==> src/rtl/periph_pkg.sv <==
// Shared definitions for memory-mapped peripheral slaves: register offsets,
// access-size encodings and the responder state encoding.
package periph_pkg;

  typedef enum logic [1:0] {
    S_IDLE = 2'd0,
    S_WAIT = 2'd1,
    S_ACK  = 2'd2
  } state_t;

  localparam logic [31:0] OFF_CTRL    = 32'h0000_0000;
  localparam logic [31:0] OFF_COUNT   = 32'h0000_0004;
  localparam logic [31:0] OFF_CMP     = 32'h0000_0008;
  localparam logic [31:0] OFF_STATUS  = 32'h0000_000C;
  localparam logic [31:0] OFF_SCRATCH = 32'h0000_0010;
  localparam logic [31:0] OFF_LAST    = 32'h0000_0013;

  localparam logic [1:0] SZ_B = 2'b00;
  localparam logic [1:0] SZ_H = 2'b01;
  localparam logic [1:0] SZ_W = 2'b10;

endpackage

==> src/rtl/periph_lane_merge.sv <==
// Byte-lane write merge: overlays unshifted write data onto an existing word
// according to access size and low address bits, and reports the lanes touched.
module periph_lane_merge
  import periph_pkg::*;
(
  input  logic [31:0] old_i,
  input  logic [31:0] wdata_i,
  input  logic [1:0]  size_i,
  input  logic [1:0]  addr_lo_i,
  output logic [31:0] new_o,
  output logic [3:0]  mask_o
);

  logic [31:0] lane_data;

  always_comb begin
    mask_o    = 4'b0000;
    lane_data = wdata_i;
    case (size_i)
      SZ_B: begin
        mask_o    = 4'b0001 << addr_lo_i;
        lane_data = {4{wdata_i[7:0]}};
      end
      SZ_H: begin
        mask_o    = addr_lo_i[1] ? 4'b1100 : 4'b0011;
        lane_data = {2{wdata_i[15:0]}};
      end
      SZ_W: begin
        mask_o    = 4'b1111;
        lane_data = wdata_i;
      end
      default: begin
        mask_o    = 4'b0000;
        lane_data = wdata_i;
      end
    endcase
    for (int i = 0; i < 4; i++) begin
      new_o[8*i +: 8] = mask_o[i] ? lane_data[8*i +: 8] : old_i[8*i +: 8];
    end
  end

endmodule

==> src/rtl/periph_timer_responder.sv <==
// Peripheral slave with a free-running compare timer, W1C status and scratch
// register; answers each request after WAIT_STATES cycles with a one-cycle Ack.
module periph_timer_responder
  import periph_pkg::*;
#(
  parameter logic [31:0] BASE_ADDR   = 32'h0000_0200,
  parameter int unsigned WAIT_STATES = 1,
  parameter int unsigned CNT_W       = 32
) (
  input  logic        clk,
  input  logic        rst,
  input  logic        transEn,
  input  logic [31:0] PerAddr,
  input  logic [31:0] PerWData,
  input  logic        PerWrite,
  input  logic [1:0]  PerSize,
  output logic [31:0] PerRData,
  output logic        Ack,
  output logic        Busy,
  output logic        PerErr,
  output logic        Irq,
  output state_t      dbg_state_o
);

  // Handshake: the core raises transEn with stable request fields and holds it
  // until it sees Ack for one cycle; fields are captured on acceptance in IDLE.
  localparam logic [3:0] WAIT_LOAD = (WAIT_STATES == 0) ? 4'd0 : 4'(WAIT_STATES - 1);
  localparam logic [CNT_W-1:0] CNT_ONE = CNT_W'(1);

  state_t      state_q;
  logic [3:0]  wcnt_q;
  logic [31:0] addr_q;
  logic [31:0] wdata_q;
  logic        write_q;
  logic [1:0]  size_q;
  logic        ack_q;
  logic        err_q;
  logic [31:0] rdata_q;

  logic [1:0]       ctrl_q;
  logic [CNT_W-1:0] count_q;
  logic [CNT_W-1:0] cmp_q;
  logic             status_q;
  logic [31:0]      scratch_q;
  logic             irq_q;

  logic [31:0] dec_addr;
  logic [1:0]  dec_size;
  logic [31:0] dec_off;
  logic [31:0] dec_word;
  logic        dec_err;
  logic [31:0] rd_word;
  logic [31:0] merged;
  logic [3:0]  wmask;
  logic        commit;
  logic        wr_ctrl, wr_count, wr_cmp, wr_status, wr_scratch;
  logic        match;
  logic        unused_lanes;

  // In IDLE the decode looks at the live request so a zero-wait access can
  // register its response on the acceptance edge; afterwards it uses the latch.
  always_comb begin
    dec_addr = (state_q == S_IDLE) ? PerAddr : addr_q;
    dec_size = (state_q == S_IDLE) ? PerSize : size_q;
    dec_off  = dec_addr - BASE_ADDR;
    dec_word = {dec_off[31:2], 2'b00};
    dec_err  = (dec_addr < BASE_ADDR) || (dec_off > OFF_LAST) ||
               (dec_size == 2'b11) ||
               ((dec_size == SZ_H) && dec_addr[0]) ||
               ((dec_size == SZ_W) && (dec_addr[1:0] != 2'b00));
    case (dec_word)
      OFF_CTRL:    rd_word = {30'b0, ctrl_q};
      OFF_COUNT:   rd_word = 32'(count_q);
      OFF_CMP:     rd_word = 32'(cmp_q);
      OFF_STATUS:  rd_word = {31'b0, status_q};
      OFF_SCRATCH: rd_word = scratch_q;
      default:     rd_word = 32'h0;
    endcase
    commit     = (state_q == S_ACK) && write_q && !dec_err;
    wr_ctrl    = commit && (dec_word == OFF_CTRL);
    wr_count   = commit && (dec_word == OFF_COUNT);
    wr_cmp     = commit && (dec_word == OFF_CMP);
    wr_status  = commit && (dec_word == OFF_STATUS);
    wr_scratch = commit && (dec_word == OFF_SCRATCH);
    match      = ctrl_q[0] && (count_q == cmp_q);
  end

  periph_lane_merge u_merge (
    .old_i     (rd_word),
    .wdata_i   (wdata_q),
    .size_i    (size_q),
    .addr_lo_i (addr_q[1:0]),
    .new_o     (merged),
    .mask_o    (wmask)
  );

  assign unused_lanes = ^wmask[3:1];

  always_ff @(posedge clk) begin
    if (rst) begin
      state_q <= S_IDLE;
      wcnt_q  <= 4'd0;
      addr_q  <= 32'h0;
      wdata_q <= 32'h0;
      write_q <= 1'b0;
      size_q  <= 2'b00;
      ack_q   <= 1'b0;
      err_q   <= 1'b0;
      rdata_q <= 32'h0;
    end else begin
      case (state_q)
        S_IDLE: begin
          if (transEn) begin
            addr_q  <= PerAddr;
            wdata_q <= PerWData;
            write_q <= PerWrite;
            size_q  <= PerSize;
            if (WAIT_STATES == 0) begin
              state_q <= S_ACK;
              ack_q   <= 1'b1;
              err_q   <= dec_err;
              rdata_q <= dec_err ? 32'h0 : rd_word;
            end else begin
              state_q <= S_WAIT;
              wcnt_q  <= WAIT_LOAD;
            end
          end
        end
        S_WAIT: begin
          if (wcnt_q == 4'd0) begin
            state_q <= S_ACK;
            ack_q   <= 1'b1;
            err_q   <= dec_err;
            rdata_q <= dec_err ? 32'h0 : rd_word;
          end else begin
            wcnt_q <= wcnt_q - 4'd1;
          end
        end
        S_ACK: begin
          state_q <= S_IDLE;
          ack_q   <= 1'b0;
          err_q   <= 1'b0;
          rdata_q <= 32'h0;
        end
        default: state_q <= S_IDLE;
      endcase
    end
  end

  // Bus write to COUNT overrides the timer; a match set overrides a W1C clear.
  always_ff @(posedge clk) begin
    if (rst) begin
      ctrl_q    <= 2'b00;
      count_q   <= '0;
      cmp_q     <= '0;
      status_q  <= 1'b0;
      scratch_q <= 32'h0;
      irq_q     <= 1'b0;
    end else begin
      if (wr_ctrl)    ctrl_q    <= merged[1:0];
      if (wr_cmp)     cmp_q     <= merged[CNT_W-1:0];
      if (wr_scratch) scratch_q <= merged;
      if (wr_count)       count_q <= merged[CNT_W-1:0];
      else if (match)     count_q <= '0;
      else if (ctrl_q[0]) count_q <= count_q + CNT_ONE;
      if (match)
        status_q <= 1'b1;
      else if (wr_status && wmask[0] && merged[0])
        status_q <= 1'b0;
      irq_q <= status_q & ctrl_q[1];
    end
  end

  assign PerRData    = rdata_q;
  assign Ack         = ack_q;
  assign PerErr      = err_q;
  assign Busy        = transEn & ~ack_q;
  assign Irq         = irq_q;
  assign dbg_state_o = state_q;

endmodule
==> config.mk <==
export PLATFORM = asap7
export DESIGN_NAME = periph_timer_responder
export DESIGN_NICKNAME = d
export VERILOG_FILES = /design/src/rtl/periph_pkg.sv /design/src/rtl/periph_lane_merge.sv /design/src/rtl/periph_timer_responder.sv
export SDC_FILE = /design/constraint.sdc
export NUM_CORES = 1
export LEC_CHECK = 0
export ABC_AREA = 1
export BUFFER_PORTS_ARGS = -buffer_cell BUFx3_ASAP7_75t_R
export CORE_UTILIZATION = 62
export CORNER = BC
export CTS_BUF_LIST = BUFx4_ASAP7_75t_R BUFx8_ASAP7_75t_R
export DETAILED_ROUTE_END_ITERATION = 6
export PLACE_DENSITY = 0.87
export SLEW_MARGIN = 20
export SYNTH_ARGS = -nofsm -noshare
export SYNTH_HDL_FRONTEND = slang
export SYNTH_HIERARCHICAL = 1
export SYNTH_MINIMUM_KEEP_SIZE = 0
export SYNTH_SLANG_ARGS = --single-unit
==> constraint.sdc <==
# times in ps, capacitances in fF
create_clock -name clk -period 530 [get_ports clk]
set_input_delay 106 -clock clk [delete_from_list [all_inputs] [get_ports clk]]
set_output_delay 106 -clock clk [all_outputs]
set_load 1 [all_outputs]
======== Yosys cells after proc, flatten, opt, wreduce, memory -nomap -nowiden ========
Cells that the tools add are included.
operators by class
  add/subtract/negate cells ............... 3
  $lt $le $gt $ge ......................... 2
  equal/unequal tests ..................... 15
  shifts and indexed selects .............. 1
  muxes and demuxes ....................... 28
  bitwise gates (word level) .............. 3
  reduce and logical (&&, ||, !) cells .... 30
operators by type and width
  cell                                                   count
  2-to-1 mux 32 bit                                      6
  one-hot mux 32 bit (5 select lines)                    1
  one-hot mux 32 bit (2 select lines)                    2
  == test 30 x 2 -> 1 bit (second input constant)        2
  adder 32 x 1 -> 32 bit (second input constant)         1
  == test 32 bit                                         1
  > comparator 32 x 5 -> 1 bit (second input constant)   1
  < comparator 32 x 10 -> 1 bit (second input constant)  1
  2-to-1 mux 8 bit                                       4
  subtractor 32 x 10 -> 32 bit (second input constant)   1
  == test 30 x 1 -> 1 bit (second input constant)        1
  == test 30 x 3 -> 1 bit (second input constant)        1
  logical NOT 30 bit                                     1
  logical AND 1 bit                                      12
  2-to-1 mux 4 bit                                       3
  one-hot mux 4 bit (3 select lines)                     1
  == test 2 bit (second input constant)                  4
  one-hot mux 4 bit (2 select lines)                     1
  nonzero test 2 bit                                     4
  == test 2 x 1 -> 1 bit (second input constant)         3
  2-to-1 mux 2 bit                                       3
  inequality test 2 bit (second input constant)          3
  AND reduction 2 bit                                    3
  logical NOT 2 bit                                      2
  12 further kinds                                       20
word-level totals
  register bits ........................... 207
  input bits .............................. 70
  output and inout port bits .............. 38
  logic and storage cells ................. 97

======== Longest topological paths before layout ========
Gate-level depths: netlist (run 1).
  word-level depth ........................ 15
  gate-level depth with buffers ........... 23

======== By module ========
The synthesis (run 1) kept the hierarchy.
modules (own cells, without submodules)
  module                  instances  cells an instance  area each (sq um)
  periph_timer_responder  1          1543               185.049
  periph_lane_merge       1          192                17.365

======== Worst setup path after synthesis (run 1) ========
Ideal clock, no wire load.
  kind .................................... input-to-reg
  from .................................... input port PerAddr[20]
  to ...................................... register scratch_q[9]
  library setup time ...................... 10.1 ps
  arrival time ............................ 427.8 ps
  data required time ...................... 519.9 ps
  slack ................................... 92.1 ps
  stages on the path ...................... 20
  path buffers ............................ 1
  cells stage by stage .................... NAND3x1 NAND2x1 INVx1 NAND2x2 NOR2x1 NAND2x2 OAI21x1 NAND2x1 NOR2x1 NAND3x2 NOR3x1 NAND2x2 BUFx2 OAI22x1 AO21x1 NAND2x1 NAND2x1 INVx1 NAND2x1 OA211x2
on the way
  elaborated cells between the ends (all ways) .. 18
RTL lines
  what                                             RTL line                       source
  start: declaration                               periph_timer_responder.sv:13   input logic [31:0] PerAddr,
  2-to-1 mux 32 bit *                              periph_timer_responder.sv:63   dec_addr = (state_q == S_IDLE) ? PerAddr : addr_q;
  subtractor 32 x 10 -> 32 bit *                   periph_timer_responder.sv:65   dec_off = dec_addr - BASE_ADDR;
  == test 30 x 3 -> 1 bit (tied with other cells)  periph_timer_responder.sv:71   case (dec_word)
  one-hot mux 32 bit (5 select lines) *            periph_timer_responder.sv:71
  net rd_word[9]                                   periph_timer_responder.sv:52   logic [31:0] rd_word;
  2-to-1 mux 8 bit *                               periph_lane_merge.sv:38        new_o[8*i +: 8] = mask_o[i] ? lane_data[8*i +: 8] : old_i[8*i +: 8];
  net merged[9]                                    periph_timer_responder.sv:53   logic [31:0] merged;
  end signal: assignment                           periph_timer_responder.sv:162  if (wr_scratch) scratch_q <= merged;
  end: declaration                                 periph_timer_responder.sv:44   logic [31:0] scratch_q;
Mark *: on every way through the listed nets, which the timed path passes. The rest lies on a longest branch.
A chain may end at the register's enable or synchronous reset.

======== Final worst setup path (run 1) ========
  from .................................... register state_q[0], in the netlist dbg_state_o[0]
  to ...................................... register cmp_q[21]
on the way
  longest elaborated chain between the ends .. 11
  elaborated cells between the ends (all ways) .. 28
RTL lines
  what                            RTL line                                                    source
  start: declaration              periph_timer_responder.sv:30                                state_t state_q;
  start signal: assignment        periph_timer_responder.sv:101                               state_q <= S_IDLE;
  start signal: assignment        periph_timer_responder.sv:119                               state_q <= S_ACK;
  start signal: assignment        periph_timer_responder.sv:124                               state_q <= S_WAIT;
  logical NOT 2 bit               periph_timer_responder.sv:63, periph_timer_responder.sv:64
  2-to-1 mux 32 bit               periph_timer_responder.sv:63
  subtractor 32 x 10 -> 32 bit    periph_timer_responder.sv:65
  > comparator 32 x 5 -> 1 bit    periph_timer_responder.sv:67                                dec_err = (dec_addr < BASE_ADDR) || (dec_off > OFF_LAST) ||
  logical OR 1 bit (2 in series)  periph_timer_responder.sv:67
  logical OR 1 bit                periph_timer_responder.sv:68                                (dec_size == 2'b11) ||
  logical OR 1 bit                periph_timer_responder.sv:69                                ((dec_size == SZ_H) && dec_addr[0]) ||
  logical NOT 1 bit               periph_timer_responder.sv:79                                commit = (state_q == S_ACK) && write_q && !dec_err;
  logical AND 1 bit               periph_timer_responder.sv:79
  logical AND 1 bit               periph_timer_responder.sv:82                                wr_cmp = commit && (dec_word == OFF_CMP);
  end signal: assignment          periph_timer_responder.sv:161                               if (wr_cmp) cmp_q <= merged[CNT_W-1:0];
  end: declaration                periph_timer_responder.sv:42                                logic [CNT_W-1:0] cmp_q;
Parallel ways exist; a longest one is shown, timed or not.

==> results of run 1 <==
synth_stat cells, types with 9 or more instances:
master	number	area share, %
INVx1	288	6.2
NAND2x1	278	12
DFFHQNx1	207	30
NOR2x1	132	5.7
AOI21x1	124	7.1
OAI21x1	100	5.8
OA21x2	98	4.9
OA211x2	88	5.1
BUFx2	82	3.0
AO21x1	50	2.2
OAI22x1	33	2.4
OR3x1	31	1.3
XOR2x2	28	2.2
NAND3x1	27	2.1
AND3x1	26	1.1
XNOR2x2	21	1.7
BUFx3	20	0.86
AOI22x1	19	1.4
AND2x2	16	0.69
AND5x1	10	0.58
NAND2x2	10	0.72
NOR3x1	9	0.71
path summary, 6_finish.rpt:
| check | startpoint | cells past startpoint | to | slack [ps] |
|---|---|---|---|---|
| setup / recovery | dbg_state_o[0] | 17 | cmp_q[21] | 32 |
| setup reg to reg | dbg_state_o[0] | 17 | cmp_q[21] | 32 |
| hold / removal | addr_q[29] | 1 | addr_q[29] | 38 |
| hold reg to reg | addr_q[29] | 1 | addr_q[29] | 38 |
worst max-delay path, delay by kind of cell (launching register included):
family	cells	cell delay (ps)
compound gates	4	75
buf+inv	3	87
flops	1	47
simple gates	10	222
registers in the layout, indices dropped and copies added (netlist names):
name,cells
PerRData,32
ctrl_q,2
size_q,2
wdata_q,32
PerErr,1
dbg_state_o,2
addr_q,32
Ack,1
cmp_q,32
wcnt_q,4
Irq,1
scratch_q,32
write_q,1
count_q,32
status_q,1
cells by family after synthesis:
logic type,Yosys count
buf+inv,405
compound gates,514
flops,207
simple gates,560
xor+xnor,49
layer usage:
layer	wire length, microns	GRT usage, %	up-vias
M1	-	-	5716
M2	1470	29.6	7791
M3	1940	24.1	923
M4	571	3.65	92
M5	77	1.96	0
M6	0	0	0
M7	0	0	-
metrics by stage:
| step | instances | total power [mW] | util [%] | hold WS (ps) | area [sq um] |
|---|---|---|---|---|---|
| after detailed placement | 1887 | 0.994 | 65.1 | 37.6 | 209 |
| after CTS | 1932 | 1.51 | 67.2 | 37.9 | 216 |
| after global placement | 1887 | 0.991 | 65.1 | 37.1 | 209 |
| after global routing | 1932 | 1.54 | 67.2 | 39.6 | 216 |
| after floorplan | 1735 | 0.956 | - | 36.3 | 202 |
| final | 1932 | 1.50 | 67.2 | 37.6 | 216 |
power by group:
part           switching, mW  internal, mW  total, mW  leakage, nW
clock network          0.219         0.307      0.525         5.58
logic                  0.221         0.120      0.341          103
registers             0.0137         0.623      0.637         33.9
area by class of cell:
cell class                      instances  area (sq um)
Clock inverter                          4         0.277
Sequential cell                       207          60.4
Tap cell                              132          3.85
Clock buffer                           41          6.37
Multi-Input combinational cell       1123           120
Fill cell                            1638           105
Inverter                              294          13.0
Timing Repair Buffer                  131          12.1
==> out/qor.yml, run 1 <==
outcome:
  status: "complete, no violations"
route:
  wl_microns: 4060
  antenna_left: 0
  drc_errors: 0
  routed-via-count: 14500
  vias_per_cell: 7.52
  dr.pass1.iters: 4
  routedWlPerCell_microns: 2.10
  drt-initial-drc-count: 261
synth:
  synth-compound-area-share_pct: 29.0
  yosysSeqAreaShare_pct: 29.8
  synth_fa_ha_area_share_pct: 0
  async_reset_ff_share_pct: 0
  yosysUniqueCellTypes: 36
  netlist_area_sq_um: 202
  synth.avg_cell_area_sq_um: 0.117
  synth_comb_area_leader: "compound AO/OA/AOI/OAI gates"
  synth_nets: 1805
  syn_inst: 1735
  ys_warn_count: 33
  ys.flop_type: "DFFHQNx1"
  synth_xor_area_share_pct: 3.88
  ys_ff_latch: 207
  synthSimpleGateAreaFrac_pct: 26.3
global_routing:
  grt_pass1_wl_microns: 6570
  grt_use_total_pct: 12.2
  grt_overflow: 0
  grt_start_max_net_pins: 72
  first_global_vias: 13400
clock_network:
  clk_latency_ps: 75
  cts_tree: "done"
  cts_made_buffers: 26
  root_buffer: "BUFx4"
  cts-resized-gates: 0
  htreeDepth: 1
  clk_pin_slew_ps: 12
  cts_sinks: 207
  cts_setup_buffers: 0
  cts_buffer_depth: 3
  cts_hold_buf: 0
sta:
  fin_crit_sh_pct: 93.9
  hold_viol_final: 0
  grt_setup_unrepaired: "no"
  min_period_ps: 498
  setup_viol: 0
  slew-limit-headroom_pct: 33.0
  tns_ps: 0
  fmax_mhz: 2010
  setup_ws_ps: 32.4
  tightest_slew_ps: 214
  finalMaxSlewViolations: 0
  fin_skew_ps: 6.41
place:
  gp_congestion: 0.592
  dp_slack_ps: 36.5
  numPortBuffers: 107
  hpwl_microns: 2950
worst_setup_path:
  critPathMaxFanout: 34
  cp.arrival_ps: 561
  crit_chain: "BUFx6f -> AOI21x1 -> AOI21x1 -> NAND2x1 -> NOR2x1 -> NAND2x2 -> OAI21x1 -> NAND2x1 -> NOR2x1 -> NAND3x2 -> NOR3x1 -> NAND2x2 -> BUFx6f -> NOR2x2 -> BUFx6f -> NAND2x1 -> OA211x2"
  critical_path_required_ps: 594
  slowest_stage: "DFFHQNx1"
  max_stage_delay_ps: 47
  crit_type: "flop to flop"
  end_kind: "flop"
  cp-start-kind: "flop"
floorplanning:
  die_area_sq_um: 403
  ios: 108
  core.rowCount: 66
  start_util_pct: 63.0
  dieWidth_microns: 20.1
  core-area_sq_um: 321
  fp.dieH_microns: 20.1
finish:
  antenna_cells: 0
  fin_nets: 1853
  layout_commonest_cell: "INVx1"
  area_growth_pct: 6.67
  drive_gt1_share_pct: 25.2
  final_cell_mix: "286 x INVx1, 278 x NAND2x1, 207 x DFFHQNx1, 132 x NOR2x1, 124 x AOI21x1"
min_path:
  hold_class: "flop to flop"
power_and_ir_drop:
  p_per_area_nw_per_um2: 6960
  p_leak_nw: 143
  ir_drop_v: 0.00207
job:
  maxCapViolations: 0
(Power assumes the default switching activity.)
==> inputs of run 2 (changes only) <==
--- a/config.mk
+++ b/config.mk
@@ -11,7 +11,7 @@
 export CORNER = BC
 export CTS_BUF_LIST = BUFx4_ASAP7_75t_R BUFx8_ASAP7_75t_R
 export DETAILED_ROUTE_END_ITERATION = 6
-export PLACE_DENSITY = 0.87
+export PLACE_DENSITY = 0.79
 export SLEW_MARGIN = 20
 export SYNTH_ARGS = -nofsm -noshare
 export SYNTH_HDL_FRONTEND = slang
==> run 2 against run 1 <==
  * Routed wire length up 3.1%
  * Core utilization is essentially flat
  * Power decreased by 0.70%
  * Die area is the same
  * Critical path type unchanged
  * Highest routed layer unchanged
==> out/qor.yml, run 2 (same netlist as run 1, synthesis figures left out) <==
outcome:
  status: "complete, no violations"
sta:
  setup_viol: 0
  tightest_slew_ps: 201
  grt_setup_unrepaired: "no"
  min_period_ps: 485
  fin_crit_sh_pct: 91.6
  fmax_mhz: 2060
  tns_ps: 0
  slew-limit-headroom_pct: 37.0
  finalMaxSlewViolations: 0
  hold_viol_final: 0
  fin_skew_ps: 6.96
worst_setup_path:
  cp-start-kind: "flop"
  crit_type: "flop to flop"
  critPathMaxFanout: 34
  critical_path_required_ps: 594
  cp.arrival_ps: 549
  end_kind: "flop"
route:
  routedWlPerCell_microns: 2.17
  wl_m2_microns: 1590
  dr_wl_m4_microns: 518
  vias_per_cell: 7.50
  antenna_left: 0
  drt-initial-drc-count: 260
  wl_microns: 4180
  route.m3.wl_microns: 1990
  drc_errors: 0
  routed-via-count: 14500
  dr.pass1.iters: 4
finish:
  fillers: 1802
  fin_nets: 1851
  post-route-util_pct: 67.1
  multi_input_area_sq_um: 120
  final_cell_mix: "286 x INVx1, 278 x NAND2x1, 207 x DFFHQNx1, 132 x NOR2x1, 124 x AOI21x1"
  layout_commonest_cell: "INVx1"
  ff_latch_area_sq_um: 60.4
  antenna_cells: 0
  area_growth_pct: 6.61
  drive_gt1_share_pct: 25.1
floorplanning:
  dieWidth_microns: 20.1
  core-area_sq_um: 321
  fp.dieH_microns: 20.1
  start_util_pct: 63.0
  die_area_sq_um: 403
  ios: 108
  core.rowCount: 66
power_and_ir_drop:
  p_per_area_nw_per_um2: 6920
  p_leak_nw: 143
  ir_drop_v: 0.00197
global_routing:
  grt_use_total_pct: 12.4
  first_global_vias: 13400
  grt_pass1_wl_microns: 6690
  grt_overflow: 0
  grt_start_max_net_pins: 65
clock_network:
  cts_tree: "done"
  clk_latency_ps: 75
  cts_buffer_depth: 3
  htreeDepth: 1
  root_buffer: "BUFx4"
  cts_sinks: 207
  cts_made_buffers: 25
  clk_pin_slew_ps: 14
  cts_hold_buf: 0
  cts_setup_buffers: 0
  cts-resized-gates: 0
place:
  gp_congestion: 0.576
  numPortBuffers: 107
  hpwl_microns: 2940
min_path:
  hold_class: "flop to flop"
job:
  maxCapViolations: 0
==> run 2: area by class of cell <==
type	count	area share, %
clock buffer	40	2.87
clock inverter	2	0.0608
inverter	294	6.05
multi-input combinational	1123	55.6
sequential	207	28.0
tap	132	1.78
timing repair buffer	130	5.70
==> run 2: final timing paths <==
| path | start | end | slack [ps] | depth (start not counted) |
|---|---|---|---|---|
| setup / recovery | dbg_state_o[0] | cmp_q[29] | 45 | 19 |
| setup reg to reg | dbg_state_o[0] | cmp_q[29] | 45 | 19 |
| hold / removal | addr_q[29] | addr_q[29] | 38 | 1 |
| hold reg to reg | addr_q[29] | addr_q[29] | 38 | 1 |
==> run 2: layer usage <==
layer	vias up	part of all wire, %	track usage [%]
M1	5710	-	-
M3	844	48	25.1
M5	0	1.8	1.74
M6	0	0	0
M7	-	0	0
M2	7822	38	30.2
M4	86	12	3.48
==> run 2: per-stage QoR <==
stage               setup slack (ps)  instance area (sq um)  hold slack, ps  cells  power [mW]
finish                          44.7                    216            37.6   1928        1.49
global route                    35.5                    216            38.6   1928        1.53
CTS                             59.1                    216            37.8   1928        1.49
detailed placement              41.7                    209            37.5   1886       0.995
global placement                44.3                    209            37.1   1886       0.993
floorplan                       92.1                    202            36.3   1735       0.956
==> run 2: power breakdown <==
part	total, mW	switching [mW]	internal, mW
registers	0.637	0.0137	0.623
clock network	0.514	0.218	0.297
logic	0.342	0.222	0.120
total	1.49	0.453	1.04
==> run 2: worst max-delay path: stages, from the launching register on <==
cell and delay (ps):
DFFHQNx1 46, BUFx6f 24, AOI21x1 18, INVx1 9, NAND2x1 17, INVx1 20
NAND2x2 17, NOR2x1 14, NAND2x2 13, OAI21x1 13, NAND2x1 15, NOR2x1 14
NAND3x2 21, NOR3x1 27, NAND2x2 15, BUFx6f 24, NOR2x2 52, BUFx6f 36
NAND2x1 11, OA211x2 20
==> inputs of run 3 (changes only) <==
--- a/config.mk
+++ b/config.mk
@@ -9,7 +9,7 @@
 export BUFFER_PORTS_ARGS = -buffer_cell BUFx3_ASAP7_75t_R
 export CORE_UTILIZATION = 62
 export CORNER = BC
-export CTS_BUF_LIST = BUFx4_ASAP7_75t_R BUFx8_ASAP7_75t_R
+export CTS_BUF_LIST = BUFx4_ASAP7_75t_R
 export DETAILED_ROUTE_END_ITERATION = 6
 export PLACE_DENSITY = 0.79
 export SLEW_MARGIN = 20
==> run 3 against run 2 <==
  * Sequential share of layout area about the same
  * Routed wire length is essentially flat
  * Count of clock-buffer cells in the layout rose by 13
  * Global-route usage grew 0.12 points
  * Core utilization shrank 0.10 points
  * Cell count rose by 1.1%
  * Clock skew down 2.1 ps
  * Sequential cell count is the same
  * Critical path depth is 2 lower
  * Power shrank 3.2%
  * Via count decreased by 0.24%
  * Largest power group unchanged
==> out/qor.yml, run 3 (same netlist as run 1, synthesis figures left out) <==
sta:
  tns_ps: 0
  fin_skew_ps: 4.86
  tightest_slew_ps: 199
  fin_crit_sh_pct: 91.4
  finalMaxSlewViolations: 0
  setup_viol: 0
  grt_setup_unrepaired: "no"
  slew-limit-headroom_pct: 37.9
  holdWs_ps: 37.7
  fmax_mhz: 2060
  min_period_ps: 485
  hold_viol_final: 0
clock_network:
  cts_tree: "done"
  cts_buffer_depth: 3
  htreeDepth: 2
  cts-resized-gates: 0
  cts_hold_buf: 0
  cts_sinks: 207
  clk_latency_ps: 69
  cts_setup_buffers: 0
  root_buffer: "BUFx4"
  clk_pin_slew_ps: 13
  cts_made_buffers: 38
global_routing:
  grt_use_m2_pct: 30.3
  grtUsagem4_pct: 3.69
  first_global_vias: 13500
  grt_use_total_pct: 12.6
  gr-max-usage-layer: "M2"
  grt_start_max_net_pins: 65
  grt_pass1_wl_microns: 6720
  m3_usage_pct: 25.0
  grt_overflow: 0
worst_setup_path:
  cp.arrival_ps: 538
  critPathMaxFanout: 34
  critPathTopFamily: "simple AND/OR/NAND/NOR gates"
  critical_path_required_ps: 583
  r2r-start: "dbg_state_o[0]"
  max_stage_delay_ps: 46
  crit_chain: "BUFx6f -> AOI21x1 -> INVx1 -> NAND2x1 -> NOR2x1 -> NAND2x1 -> NOR2x1 -> XOR2x2 -> NOR2x1 -> INVx2 -> NOR2x2 -> NAND2x2 -> BUFx6f -> OAI21x1 -> BUFx6f -> OR3x1 -> AOI21x1"
  regToRegSetupSlack_ps: 45
  r2r-end: "count_q[27]"
  r2r_cells: 17
  crit_type: "flop to flop"
  cp-startpoint: "dbg_state_o[0]"
  slowest_stage: "DFFHQNx1"
  end_kind: "flop"
  crit_path_end: "count_q[27]"
  critPathBufInv: 5
  cp-start-kind: "flop"
  cp.depth: 17
route:
  dr.pass1.iters: 4
  antenna_left: 0
  vias_per_cell: 7.40
  routedWlPerCell_microns: 2.14
  routed-via-count: 14400
  drc_errors: 0
  wl_microns: 4180
  route.m3.wl_microns: 1980
  dr_wl_m4_microns: 515
  drt-initial-drc-count: 286
  wl_m2_microns: 1590
power_and_ir_drop:
  p_per_area_nw_per_um2: 6710
  ir_drop_v: 0.00194
  p_leak_nw: 142
floorplanning:
  ios: 108
  dieWidth_microns: 20.1
  core.rowCount: 66
  die_area_sq_um: 403
  fp.dieH_microns: 20.1
  start_util_pct: 63.0
  core-area_sq_um: 321
place:
  gp_congestion: 0.576
  numPortBuffers: 107
  hpwl_microns: 2940
finish:
  final_cell_mix: "286 x INVx1, 278 x NAND2x1, 207 x DFFHQNx1, 132 x NOR2x1, 124 x AOI21x1"
  fin_nets: 1864
  drive_gt1_share_pct: 25.9
  area_growth_pct: 6.45
  layout_commonest_cell: "INVx1"
  fillers: 1794
  antenna_cells: 0
min_path:
  hold_class: "flop to flop"
  worstHoldStart: "addr_q[29]"
  min_path_cells: 1
job:
  maxCapViolations: 0
outcome:
  status: "complete, no violations"
run 3: cell types whose count changed in the layout (fill, tap and decap cells not counted):
cell	previous run	this run
INVx2	6	15
BUFx4	11	53
BUFx8	29	0
INVx3	3	2
run 3: metal layers:
layer | share of wire [%] | vias up
M6 | 0 | 0
M4 | 12 | 90
M5 | 2.3 | 0
M2 | 38 | 7741
M1 | - | 5744
M3 | 47 | 853
M7 | 0 | -
run 3: worst min-delay path by stage:
stage | to
final | addr_q[29]
after global routing | addr_q[29]
after CTS | addr_q[29]
after detailed placement | addr_q[29]
after global placement | addr_q[29]
after floorplan | addr_q[29]
run 3: through the flow:
step                      area (sq um)  utilization, %  setup WS, ps  power, mW  cells
after floorplan                    202               -          92.1      0.956   1735
after global placement             209            65.2          44.3      0.993   1886
after detailed placement           209            65.2          41.7      0.995   1886
after CTS                          215            67.0          59.0       1.45   1949
after global routing               215            67.0          31.6       1.49   1949
final                              215            67.0          45.5       1.45   1949
run 3: final cells by class:
type	count	area [sq um]	share of cell area, %
Sequential cell	207	60.4	28.0
Clock inverter	10	0.583	0.271
Tap cell	132	3.85	1.79
Multi-Input combinational cell	1123	120	55.7
Clock buffer	53	5.41	2.51
Timing Repair Buffer	130	12.3	5.71
Inverter	294	13.0	6.06
run 3: power breakdown:
group          total [mW]  internal, mW  switching, mW
Combinational       0.341         0.120          0.222
Clock               0.468         0.241          0.227
Sequential          0.636         0.622         0.0137
